**src/rtl/dcache_direct_if.sv**
```systemverilog
// Bus bundle between the memory stage, the direct-mapped data cache and the
// memory controller. The cache owns the slave view; the environment (memory
// stage plus memory controller) owns the master view.
interface dcache_direct_if #(
  parameter int WORD_W = 32
);
  // memory stage request side
  logic              dcache_dREN;
  logic              dcache_dWEN;
  logic [WORD_W-1:0] dcache_daddr;
  logic [WORD_W-1:0] dcache_store;
  logic              halt;
  logic              dhit;
  logic [WORD_W-1:0] dmemload;
  logic              flushed;
  // memory controller side
  logic              dREN;
  logic              dWEN;
  logic [WORD_W-1:0] daddr;
  logic [WORD_W-1:0] dstore;
  logic              dwait;
  logic [WORD_W-1:0] dload;

  modport slave (
    input  dcache_dREN, dcache_dWEN, dcache_daddr, dcache_store, halt, dwait, dload,
    output dhit, dmemload, flushed, dREN, dWEN, daddr, dstore
  );

  modport master (
    output dcache_dREN, dcache_dWEN, dcache_daddr, dcache_store, halt, dwait, dload,
    input  dhit, dmemload, flushed, dREN, dWEN, daddr, dstore
  );
endinterface

```
**src/rtl/dcache_direct.sv**
```systemverilog
// Direct-mapped, write-back, write-allocate data cache with one-word lines.
// Hits are answered combinationally in IDLE; misses walk an optional
// writeback (WB) and then a line fill (FILL). Halt flushes every dirty line
// in index order and then parks in FLUSHED until reset.
module dcache_direct #(
  parameter int SETS   = 16,
  parameter int WORD_W = 32
) (
  input logic           CLK,
  input logic           RST,
  dcache_direct_if.slave bus
);
  localparam int IDX_W = $clog2(SETS);
  localparam int TAG_W = WORD_W - IDX_W - 2;
  localparam logic [IDX_W-1:0] LAST_IDX = IDX_W'(SETS - 1);
  localparam logic [IDX_W-1:0] IDX_ONE  = IDX_W'(1);

  typedef enum logic [2:0] {
    IDLE    = 3'd0,
    WB      = 3'd1,
    FILL    = 3'd2,
    FLUSH   = 3'd3,
    FLUSHED = 3'd4
  } state_t;

  state_t            state;
  state_t            next_state;
  logic [SETS-1:0]   valid;
  logic [SETS-1:0]   dirty;
  logic [TAG_W-1:0]  tag_mem  [SETS];
  logic [WORD_W-1:0] data_mem [SETS];
  logic [IDX_W-1:0]  scan;

  logic [IDX_W-1:0]  idx;
  logic [TAG_W-1:0]  tag;
  logic              req;
  logic              hit;
  logic              victim_dirty;
  logic              scan_dirty;
  logic              xfer_done;
  logic              scan_step;
  logic              unused_byte_bits;

  logic              hit_out;
  logic [WORD_W-1:0] load_data;
  logic              flush_done;
  logic              mem_ren;
  logic              mem_wen;
  logic [WORD_W-1:0] mem_addr;
  logic [WORD_W-1:0] mem_wdata;

  assign idx              = bus.dcache_daddr[IDX_W+1:2];
  assign tag              = bus.dcache_daddr[WORD_W-1:IDX_W+2];
  assign unused_byte_bits = ^bus.dcache_daddr[1:0];
  assign req              = bus.dcache_dREN | bus.dcache_dWEN;
  assign hit              = (state == IDLE) && req && valid[idx] && (tag_mem[idx] == tag);
  assign victim_dirty     = valid[idx] & dirty[idx];
  assign scan_dirty       = valid[scan] & dirty[scan];
  assign xfer_done        = ~bus.dwait;
  // a clean line is skipped in one cycle, a dirty one waits for its writeback
  assign scan_step        = (state == FLUSH) && (!scan_dirty || xfer_done);

  // state register; reset abandons any transfer at once
  always_ff @(posedge CLK or posedge RST) begin
    if (RST) begin
      state <= IDLE;
    end else begin
      state <= next_state;
    end
  end

  // next-state decode; a pending request always wins over halt
  always_comb begin
    next_state = state;
    case (state)
      IDLE: begin
        if (req && !hit) begin
          if (victim_dirty) begin
            next_state = WB;
          end else begin
            next_state = FILL;
          end
        end else if (bus.halt && !req) begin
          next_state = FLUSH;
        end else begin
          next_state = IDLE;
        end
      end
      WB: begin
        if (xfer_done) begin
          next_state = FILL;
        end else begin
          next_state = WB;
        end
      end
      FILL: begin
        if (xfer_done) begin
          next_state = IDLE;
        end else begin
          next_state = FILL;
        end
      end
      FLUSH: begin
        if (scan_step && (scan == LAST_IDX)) begin
          next_state = FLUSHED;
        end else begin
          next_state = FLUSH;
        end
      end
      FLUSHED: next_state = FLUSHED;
      default: next_state = IDLE;
    endcase
  end

  // line status bits and flush scan pointer
  always_ff @(posedge CLK or posedge RST) begin
    if (RST) begin
      valid <= {SETS{1'b0}};
      dirty <= {SETS{1'b0}};
      scan  <= {IDX_W{1'b0}};
    end else begin
      if (hit && bus.dcache_dWEN) begin
        dirty[idx] <= 1'b1;
      end
      if ((state == WB) && xfer_done) begin
        dirty[idx] <= 1'b0;
      end
      if ((state == FILL) && xfer_done) begin
        valid[idx] <= 1'b1;
        dirty[idx] <= 1'b0;
      end
      if ((state == FLUSH) && scan_dirty && xfer_done) begin
        dirty[scan] <= 1'b0;
      end
      if (scan_step) begin
        scan <= scan + IDX_ONE;
      end
    end
  end

  // tag and data arrays; contents are qualified by the valid bits only
  always_ff @(posedge CLK) begin
    if (hit && bus.dcache_dWEN) begin
      data_mem[idx] <= bus.dcache_store;
    end else if ((state == FILL) && xfer_done) begin
      data_mem[idx] <= bus.dload;
      tag_mem[idx]  <= tag;
    end
  end

  // per-state outputs; memory side stays quiet outside WB, FILL and flush writebacks
  always_comb begin
    hit_out    = hit;
    load_data  = {WORD_W{1'b0}};
    flush_done = 1'b0;
    mem_ren    = 1'b0;
    mem_wen    = 1'b0;
    mem_addr   = {WORD_W{1'b0}};
    mem_wdata  = {WORD_W{1'b0}};
    case (state)
      IDLE: begin
        if (hit && !bus.dcache_dWEN) begin
          load_data = data_mem[idx];
        end else begin
          load_data = {WORD_W{1'b0}};
        end
      end
      WB: begin
        mem_wen   = 1'b1;
        mem_addr  = {tag_mem[idx], idx, 2'b00};
        mem_wdata = data_mem[idx];
      end
      FILL: begin
        mem_ren  = 1'b1;
        mem_addr = {tag, idx, 2'b00};
      end
      FLUSH: begin
        if (scan_dirty) begin
          mem_wen   = 1'b1;
          mem_addr  = {tag_mem[scan], scan, 2'b00};
          mem_wdata = data_mem[scan];
        end else begin
          mem_wen   = 1'b0;
        end
      end
      FLUSHED: flush_done = 1'b1;
      default: flush_done = 1'b0;
    endcase
  end

  assign bus.dhit     = hit_out;
  assign bus.dmemload = load_data;
  assign bus.flushed  = flush_done;
  assign bus.dREN     = mem_ren;
  assign bus.dWEN     = mem_wen;
  assign bus.daddr    = mem_addr;
  assign bus.dstore   = mem_wdata;
endmodule

```
**src/flat_wrapper.sv**
```systemverilog
// flat-port wrapper written by rule: the top's interface ports become plain ports
module dcache_direct_flat 
#(
  parameter int SETS   = 16,
  parameter int WORD_W = 32
)
  (CLK, RST, bus_dcache_dREN, bus_dcache_dWEN, bus_dcache_daddr, bus_dcache_store, bus_halt, bus_dwait, bus_dload, bus_dhit, bus_dmemload, bus_flushed, bus_dREN, bus_dWEN, bus_daddr, bus_dstore);
  dcache_direct_if #(.WORD_W(WORD_W)) bus_i ();
  input logic CLK;
  input logic RST;
  input wire logic [$bits(bus_i.dcache_dREN)-1:0] bus_dcache_dREN;
  input wire logic [$bits(bus_i.dcache_dWEN)-1:0] bus_dcache_dWEN;
  input wire logic [$bits(bus_i.dcache_daddr)-1:0] bus_dcache_daddr;
  input wire logic [$bits(bus_i.dcache_store)-1:0] bus_dcache_store;
  input wire logic [$bits(bus_i.halt)-1:0] bus_halt;
  input wire logic [$bits(bus_i.dwait)-1:0] bus_dwait;
  input wire logic [$bits(bus_i.dload)-1:0] bus_dload;
  output wire logic [$bits(bus_i.dhit)-1:0] bus_dhit;
  output wire logic [$bits(bus_i.dmemload)-1:0] bus_dmemload;
  output wire logic [$bits(bus_i.flushed)-1:0] bus_flushed;
  output wire logic [$bits(bus_i.dREN)-1:0] bus_dREN;
  output wire logic [$bits(bus_i.dWEN)-1:0] bus_dWEN;
  output wire logic [$bits(bus_i.daddr)-1:0] bus_daddr;
  output wire logic [$bits(bus_i.dstore)-1:0] bus_dstore;
  assign bus_i.dcache_dREN = bus_dcache_dREN;
  assign bus_i.dcache_dWEN = bus_dcache_dWEN;
  assign bus_i.dcache_daddr = bus_dcache_daddr;
  assign bus_i.dcache_store = bus_dcache_store;
  assign bus_i.halt = bus_halt;
  assign bus_i.dwait = bus_dwait;
  assign bus_i.dload = bus_dload;
  assign bus_dhit = bus_i.dhit;
  assign bus_dmemload = bus_i.dmemload;
  assign bus_flushed = bus_i.flushed;
  assign bus_dREN = bus_i.dREN;
  assign bus_dWEN = bus_i.dWEN;
  assign bus_daddr = bus_i.daddr;
  assign bus_dstore = bus_i.dstore;
  dcache_direct #(.SETS(SETS), .WORD_W(WORD_W)) u_core (.CLK(CLK), .RST(RST), .bus(bus_i));
endmodule
```
**config.mk**
```make
export PLATFORM = ihp-sg13g2
export DESIGN_NAME = dcache_direct_flat
export DESIGN_NICKNAME = d
export VERILOG_FILES = /design/src/rtl/dcache_direct_if.sv /design/src/rtl/dcache_direct.sv /design/src/flat_wrapper.sv
export SDC_FILE = /design/constraint.sdc
export NUM_CORES = 1
export LEC_CHECK = 0
export ABC_CLOCK_PERIOD_IN_PS = 3600
export BUFFER_PORTS_ARGS = -buffer_cell sg13g2_buf_2
export CAP_MARGIN = 20
export CELL_PAD_IN_SITES_DETAIL_PLACEMENT = 0
export CELL_PAD_IN_SITES_GLOBAL_PLACEMENT = 2
export CORE_ASPECT_RATIO = 0.5
export CORE_MARGIN = 20
export CORE_UTILIZATION = 45
export CTS_BUF_LIST = sg13g2_buf_8 sg13g2_buf_16
export DETAILED_ROUTE_END_ITERATION = 16
export PLACE_DENSITY_LB_ADDON = 0.1
export SLEW_MARGIN = 20
export SYNTH_ARGS = -nofsm -noshare
export SYNTH_HDL_FRONTEND = slang
export SYNTH_SLANG_ARGS = --single-unit
```
**constraint.sdc**
```tcl
create_clock -name CLK -period 3.6 [get_ports CLK]
set_clock_uncertainty 0.1 [all_clocks]
set_input_delay 0.9 -clock CLK [delete_from_list [all_inputs] [get_ports CLK]]
set_output_delay 0.9 -clock CLK [all_outputs]
set_load 0.02 [all_outputs]
```
==> results of run 1 <==
[critical path, delay by kind of cell]
| kind | cells | cell delay (ns) |
|---|---|---|
| AOI/OAI and AO/OA | 3 | 0.38 |
| muxes | 2 | 0.35 |
| xor gates and xnor gates | 1 | 0.18 |
| and+or+nand+nor | 4 | 0.49 |
| buffers and inverters | 28 | 1.95 |
[cells by family (layout without fill, tap and decap cells)]
group | after synthesis | after routing | synth area share
flip-flops | 967 | 967 | 0.474
multiplexers | 1589 | 1589 | 0.400
other | 2 | 930 | 0.000145
XOR/XNOR | 26 | 26 | 0.00377
buffers and inverters | 508 | 1286 | 0.0698
AO/OA/AOI/OAI | 182 | 182 | 0.0196
AND/OR/NAND/NOR | 379 | 379 | 0.0332
[area by class of cell]
| class | instances | area share |
|---|---|---|
| inverter | 66 | 0.00303 |
| timing repair buffer | 1042 | 0.109 |
| clock inverter | 1 | 0.0000448 |
| tie | 930 | 0.0556 |
| sequential | 967 | 0.390 |
| multi-input combinational | 2176 | 0.376 |
| clock buffer | 177 | 0.0661 |
[layout by cell type (no fill, tap or decap), types with 4 or more instances in the layout]
| cell | instances |
|---|---|
| nand2b_1 | 29 |
| nor4_1 | 8 |
| mux2_2 | 93 |
| o21ai_1 | 43 |
| mux4_1 | 552 |
| nand2_1 | 126 |
| buf_2 | 306 |
| buf_8 | 141 |
| dfrbpq_1 | 967 |
| a21o_1 | 6 |
| or2_1 | 16 |
| nor2b_1 | 20 |
| a21oi_1 | 30 |
| a21oi_2 | 4 |
| nor2_1 | 37 |
| xnor2_1 | 19 |
| nand3_1 | 12 |
| xor2_1 | 7 |
| tiehi | 928 |
| nor2_2 | 10 |
| and2_2 | 13 |
| inv_1 | 64 |
| buf_1 | 475 |
| nor3_1 | 6 |
| nor4_2 | 4 |
| and2_1 | 65 |
| a221oi_1 | 29 |
| nand4_1 | 17 |
| buf_4 | 57 |
| a22oi_1 | 69 |
| mux2_1 | 944 |
| buf_16 | 240 |
[timing repair]
action | in CTS | in global routing
pin swaps | 16 | 17
setup endpoints to repair | 70 | 74
resized for setup | 102 | 49
setup buffers | 5 | 28
hold buffers | 0 | 0
[registers in the layout, summed over array words and instances (netlist names)]
signal           count
u_core.dirty        16
u_core.state         3
u_core.valid        16
u_core.tag_mem     416
u_core.data_mem    512
u_core.scan          4
[through the flow]
stage	utilization	setup TNS, ns	total power, mW
2_1_floorplan	-	0	33.5
3_5_place_dp	0.513	-91.55	37.4
5_1_grt	0.555	-32.18	50.0
3_3_place_gp	0.513	-99.19	37.1
6_report	0.555	-23.08	48.2
4_1_cts	0.552	-16.94	48.2
[metal layers]
metal   vias up  routed length [um]  part of all wire
Metal3      353              110000              0.48
Metal2    16300              117000              0.51
Metal5        -                  38           0.00017
Metal4        5                2410             0.011
Metal1    17700                   -                 -
[where the power goes]
part / switching (mW) / internal, mW
registers: 2.44 / 21.2
logic: 5.06 / 8.75
clock network: 3.58 / 7.16
[worst max path at each step]
stage | to | depth (start not counted) | slack, ns | startpoint
after floorplan | bus_dmemload[11] | 15 | 0.02 | bus_dcache_daddr[2]
after global placement | bus_dmemload[26] | 18 | -0.68 | bus_dcache_daddr[3]
after detailed placement | bus_dmemload[30] | 20 | -0.67 | bus_dcache_daddr[2]
after CTS | bus_dmemload[1] | 19 | -0.56 | bus_dcache_daddr[2]
after global routing | bus_dmemload[1] | 20 | -0.72 | bus_dcache_daddr[2]
final | u_core.dirty[6] | 38 | -0.51 | bus_dcache_daddr[2]
==> metrics.csv, run 1 <==
stage,metric,value,unit
place,Post-Place Setup Slack,-0.673,ns
worst_setup_path,CP max stage delay,0.21,ns
routing,routed vias,34400,
global_route,Metal2 usage in global routing,0.251,
cts,worst-case clock buffer depth,4,
routing,WL/cell,42.8,um
run_status,violated checks,"fanout limit, setup timing",
place,Placed Cells,5149,
timing,# setup viols final,49,
synth,register area share after synthesis,0.474,
global_route,global-route wire length before repair,329000,um
job,max cap viols,0,
synth,synth top area cells,"dfrbpq_1, mux4_1, mux2_1, buf_16, mux2_2",
global_route,largest net degree at the start of global routing,17,
finish,fill count,10800,
synth,most frequent cell after synthesis,dfrbpq_1,
cts,clock sinks,967,
synth,top post-synthesis cells by count,"dfrbpq_1, mux2_1, mux4_1",
cts,TritonCTS clock tree,done,
finish,final instance count without filler cells,5359,
worst_setup_path,r2r endpoint,u_core.dirty[6],
routing,final WL,229000,um
routing,post-route ant nets,0,
worst_setup_path,CP required,3.77,ns
power,Leak,7120,nW
global_route,global route hottest layer,Metal2,
worst_setup_path,R2R Path Start,u_core.tag_mem[15][11],
routing,DRC Markers,0,
timing,Final Hold Fails,0,
synth,Most used DFF post-synth,dfrbpq_1,
worst_hold_path,HP Start,u_core.dirty[11],
place,routability cong.,0.498,
finish,design area,0.121,mm^2
finish,Seq. cell area,0.0474,mm^2
place,I/O Buffers,197,
synth,Mean Syn Cell Area,27.4,um^2
floorplanning,n_taps,0,
cts,Clock Tree Root,buf_16,
run_status,outcome,"complete, but fails checks",
worst_setup_path,crit-path max FO,7,
finish,area of the multi-input gates,0.0457,mm^2
floorplanning,core area,0.219,mm^2
global_route,Overall Global Routing Usage,0.110,
worst_setup_path,critical setup path kind,input pin to register,
timing,Max Slew Vio Count,0,
cts,H-Tree Depth,5,
power,maximum vdd drop,10600,uV
synth,Post-Syn Instances,3653,
worst_hold_path,hold path cells,2,
synth,Yosys top cell area share,0.474,
routing,Initial DRC Count,1440,
synth,synth unique cells,46,
timing,max-fanout violation count,1,
floorplanning,Site Rows,87,
synth,synthesized area,0.100,mm^2
timing,Final min period,4.11,ns
worst_setup_path,Setup crit start kind,input pin,
timing,Min Hold Slack,0.192,ns
finish,share of cells above drive strength 1,0.164,
timing,relative slew slack,0.765,
routing,vias per cell,6.42,
global_route,initial antenna violation count,0,
timing,FMAX,243,MHz
synth,cell accounting for the most synthesized area,dfrbpq_1,
worst_setup_path,worst r2r path cells,34,
cts,total CTS buffers,170,
power,power per standard cell area,397,mW/mm^2
worst_setup_path,flop2flop setup slack,0.07,ns
worst_setup_path,Crit-path slowest cell,a221oi_1,
global_route,gr ovfl total,0,
timing,Final period util,1.14,
worst_setup_path,CP arrival,4.28,ns
timing,setup ws final,-0.515,ns
cts,worst skew pair latency,0.42,ns
global_route,Metal3 Use GR,0.193,
floorplanning,die span in x,707,um
worst_hold_path,worst hold path type,register to register,
worst_hold_path,WHS Endpoint,u_core.dirty[11],
routing,First-pass DRT Iterations,5,
floorplanning,Die H,373,um
worst_setup_path,most frequent CP cell,buf_1,
synth,yosys warns,1,
cts,"Clk pin slew, worst setup/hold paths",0.02,ns
place,dpl cell area,0.112,mm^2
floorplanning,area of the die,0.264,mm^2
finish,nets@finish,5455,
place,hpwl dp,172000,um
finish,# diodes,0,
synth,Synth Register Bits,967,
floorplanning,Top-Level Pins,202,
finish,area delta synth->final,21.4,%
floorplanning,Starting Density,0.457,
global_route,vias in the first global route,37900,
timing,Slew @ Worst Pin,0.589,ns
global_route,Metal4 GRT Util,0.000598,
worst_setup_path,crit path capture type,register,
timing,RSZ-0062 raised after global routing,true,
Note: power is estimated with default switching activity, not from simulation.
==> inputs of run 2 (changes only) <==
--- a/config.mk
+++ b/config.mk
@@ -8,8 +8,8 @@
 export ABC_CLOCK_PERIOD_IN_PS = 3600
 export BUFFER_PORTS_ARGS = -buffer_cell sg13g2_buf_2
 export CAP_MARGIN = 20
-export CELL_PAD_IN_SITES_DETAIL_PLACEMENT = 0
-export CELL_PAD_IN_SITES_GLOBAL_PLACEMENT = 2
+export CELL_PAD_IN_SITES_DETAIL_PLACEMENT = 1
+export CELL_PAD_IN_SITES_GLOBAL_PLACEMENT = 1
 export CORE_ASPECT_RATIO = 0.5
 export CORE_MARGIN = 20
 export CORE_UTILIZATION = 45
==> constraint.sdc (replaced) <==
create_clock -name CLK -period 3.6 [get_ports CLK]
set_clock_uncertainty 0.1 [all_clocks]
set_input_delay 0.18 -clock CLK [delete_from_list [all_inputs] [get_ports CLK]]
set_output_delay 0.18 -clock CLK [all_outputs]
set_load 0.02 [all_outputs]
==> run 2 against run 1 <==
The run ends with fanout limit unresolved. Setup slack better by 0.83 ns. Critical path depth fell by 24. Sequential power is essentially flat. Clock power is essentially flat. Sequential cell count unchanged. Via count decreased by 0.26%. Routed wire length grew 2.4%. Critical path type is now input pin to output pin.
==> metrics.csv, run 2 (synthesized netlist as in run 1, its figures left out) <==
stage,metric,value,unit
timing,# setup viols final,0,
global_route,gr ovfl total,0,
routing,wire length on Metal2,123000,um
floorplanning,die span in x,707,um
global_route,Metal3 Use GR,0.191,
finish,area delta synth->final,16.7,%
timing,RSZ-0062 raised after global routing,false,
timing,Final period util,0.913,
timing,FMAX,304,MHz
worst_setup_path,critical setup path kind,input pin to output pin,
timing,relative slew slack,0.750,
floorplanning,core area,0.219,mm^2
finish,# diodes,0,
place,hpwl dp,173000,um
routing,Metal4 Wirelength,2170,um
cts,worst-case clock buffer depth,4,
job,max cap viols,0,
timing,max-fanout violation count,1,
cts,clock sinks,967,
routing,Metal3 wire length,109000,um
routing,vias per cell,6.60,
routing,routed vias,34300,
global_route,global route hottest layer,Metal2,
global_route,largest net degree at the start of global routing,17,
cts,H-Tree Depth,5,
worst_hold_path,hold path cells,3,
global_route,initial antenna violation count,1,
timing,Setup TNS,0,ns
finish,max reg flops,512,
timing,setup ws final,0.312,ns
worst_setup_path,CP required,3.32,ns
place,dpl cell area,0.107,mm^2
power,power per standard cell area,410,mW/mm^2
run_status,violated checks,fanout limit,
finish,nets@finish,5300,
finish,biggest regs,"u_core.data_mem: 512 flops, u_core.tag_mem: 416 flops",
worst_hold_path,WHS Endpoint,u_core.tag_mem[15][25],
routing,final WL,235000,um
global_route,Metal4 GRT Util,0.000991,
global_route,global-route wire length before repair,337000,um
worst_setup_path,crit path capture type,output pin,
worst_hold_path,worst hold path type,input pin to register,
floorplanning,area of the die,0.264,mm^2
timing,Max Slew Vio Count,0,
floorplanning,Die H,373,um
cts,"Clk pin slew, worst setup/hold paths",0.03,ns
power,Leak,6880,nW
floorplanning,n_taps,0,
finish,"commonest non-fill, non-tap cell in the layout",dfrbpq_1,
routing,DRC Markers,0,
routing,First-pass DRT Iterations,5,
worst_setup_path,r2r endpoint,u_core.data_mem[15][6],
finish,design area,0.117,mm^2
worst_setup_path,Setup crit start kind,input pin,
floorplanning,Top-Level Pins,202,
worst_setup_path,worst r2r path cells,9,
power,maximum vdd drop,9440,uV
worst_setup_path,crit-path max FO,8,
cts,Clock Tree Root,buf_16,
timing,Final min period,3.29,ns
floorplanning,Site Rows,87,
floorplanning,Starting Density,0.457,
routing,post-route ant nets,0,
global_route,vias in the first global route,38600,
run_status,outcome,"complete, but fails checks",
cts,TritonCTS clock tree,done,
place,routability cong.,0.495,
worst_hold_path,HP Start,bus_dcache_daddr[31],
cts,total CTS buffers,170,
worst_setup_path,CP arrival,3.01,ns
global_route,Overall Global Routing Usage,0.112,
place,Post-Place Setup Slack,0.101,ns
timing,Final Hold Fails,0,
cts,worst skew pair latency,0.43,ns
power,Tot Pwr,47.8,mW
timing,Slew @ Worst Pin,0.628,ns
routing,WL/cell,45.1,um
place,I/O Buffers,197,
worst_setup_path,R2R Path Start,u_core.state[1],
finish,share of cells above drive strength 1,0.124,
worst_setup_path,flop2flop setup slack,0.77,ns
routing,Initial DRC Count,1508,
global_route,Metal2 usage in global routing,0.264,
finish,Reg with most FFs,u_core.data_mem,
cts,setup bufs post-CTS,0,
finish,most frequent cells in the layout,"dfrbpq_1, mux2_1, tiehi",
run 2: changes by cell type in the layout (fill, tap and decap cells not counted), moves of 2 or more:
cell	delta
a21oi_2	-4
and2_2	-3
dlygate4sd3_1	+86
buf_4	-34
nor4_1	+2
and2_1	+3
buf_16	-62
nor4_2	-2
nor2_2	-3
buf_1	-18
a21oi_1	+4
nor2_1	+3
buf_8	-100
buf_2	-27
run 2: through the flow:
| stage | util | cells | hold slack [ns] |
|---|---|---|---|
| detailed placement | 0.490 | 4940 | 0.182 |
| CTS | 0.533 | 5204 | 0.000342 |
| finish | 0.533 | 5204 | 0.0913 |
| floorplan | - | 4581 | 0.166 |
| global placement | 0.490 | 4940 | 0.182 |
| global route | 0.533 | 5204 | 0.0300 |
run 2: critical path: stages:
cell and delay, ns:
buf_2 0.16, buf_8 0.14, buf_1 0.10, buf_2 0.15, buf_2 0.19, buf_1 0.19
buf_2 0.21, buf_1 0.38, buf_1 0.44, mux4_1 0.34, mux4_1 0.22, a22oi_1 0.12
inv_1 0.05, buf_2 0.10
run 2: how the worst max path moves through the flow:
stage                   startpoint                    end  slack (ns)
3_3_place_gp   bus_dcache_daddr[2]          bus_dstore[9]        0.14
6_report       bus_dcache_daddr[2]          bus_dstore[3]        0.31
5_1_grt        bus_dcache_daddr[2]          bus_dstore[3]        0.12
2_1_floorplan  bus_dcache_daddr[2]  u_core.data_mem[4][1]        1.31
4_1_cts        bus_dcache_daddr[2]          bus_dstore[9]        0.08
3_5_place_dp   bus_dcache_daddr[2]          bus_dstore[9]        0.10
run 2: layout make-up:
class,instances,area [um^2]
clock buffer,177,8030
clock inverter,1,5.44
fill,12500,102000
inverter,66,367
multi-input combinational,2176,45700
sequential,967,47400
tie,930,6750
timing repair buffer,887,8600
run 2: routing by layer:
layer / share of wire / up-vias
Metal3: 0.47 / 328
Metal4: 0.0092 / 4
Metal2: 0.52 / 16600
Metal5: 0.000064 / -
Metal1: - / 17400
run 2: power by group:
| part | switching, mW | total, mW | internal, mW |
|---|---|---|---|
| registers | 2.46 | 23.7 | 21.2 |
| logic | 5.03 | 13.4 | 8.40 |
| clock network | 3.59 | 10.7 | 7.16 |
run 2: what timing repair did:
| action | CTS | global route |
|---|---|---|
| gates resized for setup | 0 | 1 |
| endpoints found under the setup margin | 0 | 1 |
| hold buffers | 86 | 0 |
| endpoints found under the hold margin | 279 | 0 |
==> inputs of run 3 (changes only) <==
--- a/config.mk
+++ b/config.mk
@@ -15,8 +15,9 @@
 export CORE_UTILIZATION = 45
 export CTS_BUF_LIST = sg13g2_buf_8 sg13g2_buf_16
 export DETAILED_ROUTE_END_ITERATION = 16
+export MAX_ROUTING_LAYER = Metal4
 export PLACE_DENSITY_LB_ADDON = 0.1
-export SLEW_MARGIN = 20
+export SLEW_MARGIN = 0
 export SYNTH_ARGS = -nofsm -noshare
 export SYNTH_HDL_FRONTEND = slang
 export SYNTH_SLANG_ARGS = --single-unit
==> run 3 against run 2 <==
The flow still finishes with violations (fanout limit). Combinational power about the same. Clock power about the same. Largest cell class unchanged. Final cell count about the same. Sequential share of layout area about the same. First-iteration DRC count down 7.9%.
==> metrics.csv, run 3 (synthesized netlist as in run 1, its figures left out) <==
stage,metric,value,unit
run_status,outcome,"complete, but fails checks",
run_status,violated checks,fanout limit,
global_route,Overall Global Routing Usage,0.155,
floorplanning,Die H,373,um
routing,post-route ant nets,0,
timing,Final min period,3.29,ns
routing,DRC Markers,0,
cts,setup bufs post-CTS,0,
worst_setup_path,crit path capture type,output pin,
place,routability cong.,0.600,
cts,clock sinks,967,
worst_setup_path,CP max stage delay,0.44,ns
finish,Util after Layout,0.533,
cts,total CTS buffers,170,
finish,most frequent cells in the layout,"dfrbpq_1, mux2_1, tiehi",
routing,Metal4 Wirelength,2500,um
finish,nets@finish,5300,
routing,WL/cell,45.1,um
place,I/O Buffers,197,
finish,Reg with most FFs,u_core.data_mem,
timing,# setup viols final,0,
floorplanning,Site Rows,87,
global_route,vias in the first global route,38800,
finish,"commonest non-fill, non-tap cell in the layout",dfrbpq_1,
global_route,initial antenna violation count,2,
timing,Slew @ Worst Pin,0.614,ns
routing,highest metal used,Metal4,
worst_setup_path,crit-path max FO,8,
global_route,global-route wire length before repair,338000,um
timing,Setup TNS,0,ns
cts,Clock Tree Root,buf_16,
worst_setup_path,Setup crit start kind,input pin,
finish,fill count,12500,
worst_setup_path,R2R Path Start,u_core.state[1],
finish,biggest regs,"u_core.data_mem: 512 flops, u_core.tag_mem: 416 flops",
place,hpwl dp,173000,um
floorplanning,Top-Level Pins,202,
routing,First-pass DRT Iterations,4,
timing,max-fanout violation count,1,
power,Leak,6880,nW
timing,RSZ-0062 raised after global routing,false,
global_route,largest net degree at the start of global routing,17,
place,Post-Place Setup Slack,0.101,ns
cts,"Clk pin slew, worst setup/hold paths",0.03,ns
timing,setup ws final,0.315,ns
finish,max reg flops,512,
worst_setup_path,most frequent CP cell,buf_2,
timing,Final period util,0.913,
finish,share of cells above drive strength 1,0.124,
floorplanning,n_taps,0,
worst_setup_path,CP arrival,3.01,ns
routing,Initial DRC Count,1389,
worst_setup_path,CP required,3.32,ns
routing,wire length on Metal2,123000,um
worst_setup_path,critical-path cell list,"buf_2, buf_8, buf_1, buf_2, buf_2, buf_1, buf_2, buf_1, buf_1, mux4_1, mux4_1, a22oi_1, inv_1, buf_2",
routing,vias per cell,6.60,
routing,final WL,235000,um
power,Tot Pwr,47.8,mW
cts,TritonCTS clock tree,done,
cts,worst skew pair latency,0.43,ns
routing,routed vias,34300,
timing,relative slew slack,0.755,
floorplanning,die span in x,707,um
cts,worst-case clock buffer depth,4,
worst_setup_path,critical setup path kind,input pin to output pin,
worst_hold_path,HP Start,bus_dcache_daddr[31],
floorplanning,Starting Density,0.457,
timing,Final Hold Fails,0,
worst_setup_path,crit path from,bus_dcache_daddr[2],
routing,Metal3 wire length,110000,um
timing,FMAX,304,MHz
worst_setup_path,Crit-path slowest cell,buf_1,
finish,area delta synth->final,16.7,%
power,maximum vdd drop,9450,uV
power,power per standard cell area,410,mW/mm^2
timing,Max Slew Vio Count,0,
floorplanning,core area,0.219,mm^2
worst_hold_path,worst hold path type,input pin to register,
global_route,gr ovfl total,0,
job,max cap viols,0,
cts,H-Tree Depth,5,
floorplanning,area of the die,0.264,mm^2
==> run 3: final cells by class <==
| type | instances | area, um^2 | share of cell area |
|---|---|---|---|
| Clock buffer | 177 | 8030 | 0.0687 |
| Clock inverter | 1 | 5.44 | 0.0000466 |
| Inverter | 66 | 367 | 0.00314 |
| Timing Repair Buffer | 887 | 8600 | 0.0736 |
| Sequential cell | 967 | 47400 | 0.406 |
| Tie cell | 930 | 6750 | 0.0578 |
| Multi-Input combinational cell | 2176 | 45700 | 0.391 |
| Antenna cell | 1 | 5.44 | 0.0000466 |
==> run 3: routing by layer <==
layer / global-route usage / up-vias
Metal5: - / -
Metal4: 0.00153 / 0
Metal3: 0.191 / 303
Metal2: 0.264 / 16600
Metal1: - / 17400
==> run 3: final timing paths <==
kind | end | slack [ns] | cells after the start
worst max-delay path | bus_dstore[8] | 0.31 | 14
worst min-delay path | u_core.tag_mem[15][25] | 0.1 | 3
worst max register to register | u_core.data_mem[15][6] | 0.72 | 9
worst min register to register | u_core.dirty[11] | 0.20 | 2
max in group asynchronous | u_core.dirty[6] | 2.46 | 5
min in group asynchronous | u_core.state[2] | 0.38 | 3
==> run 3: timing repair <==
action / 4_1_cts / 5_1_grt
resized for setup: 0 / 1
hold endpoints to repair: 279 / 0
hold buffers: 86 / 0
setup endpoints to repair: 0 / 1
==> run 3: report_power, final <==
part | internal [mW] | total [mW] | switching [mW]
registers | 21.2 | 23.7 | 2.47
logic | 8.40 | 13.4 | 5.03
clock network | 7.16 | 10.7 | 3.59
total | 36.8 | 47.8 | 11.1
==> run 3: metrics by stage <==
step                instances  hold slack, ns  area (um^2)
floorplan                4581           0.166       107000
global placement         4940           0.182       107000
detailed placement       4940           0.182       107000
CTS                      5204        0.000342       117000
global route             5205          0.0303       117000
finish                   5205          0.0956       117000
==> run 3: worst max-delay path, delay by kind of cell <==
kind	cells	cell delay, ns
mux	2	0.57
compound gates	1	0.11
buf+inv	11	2.12
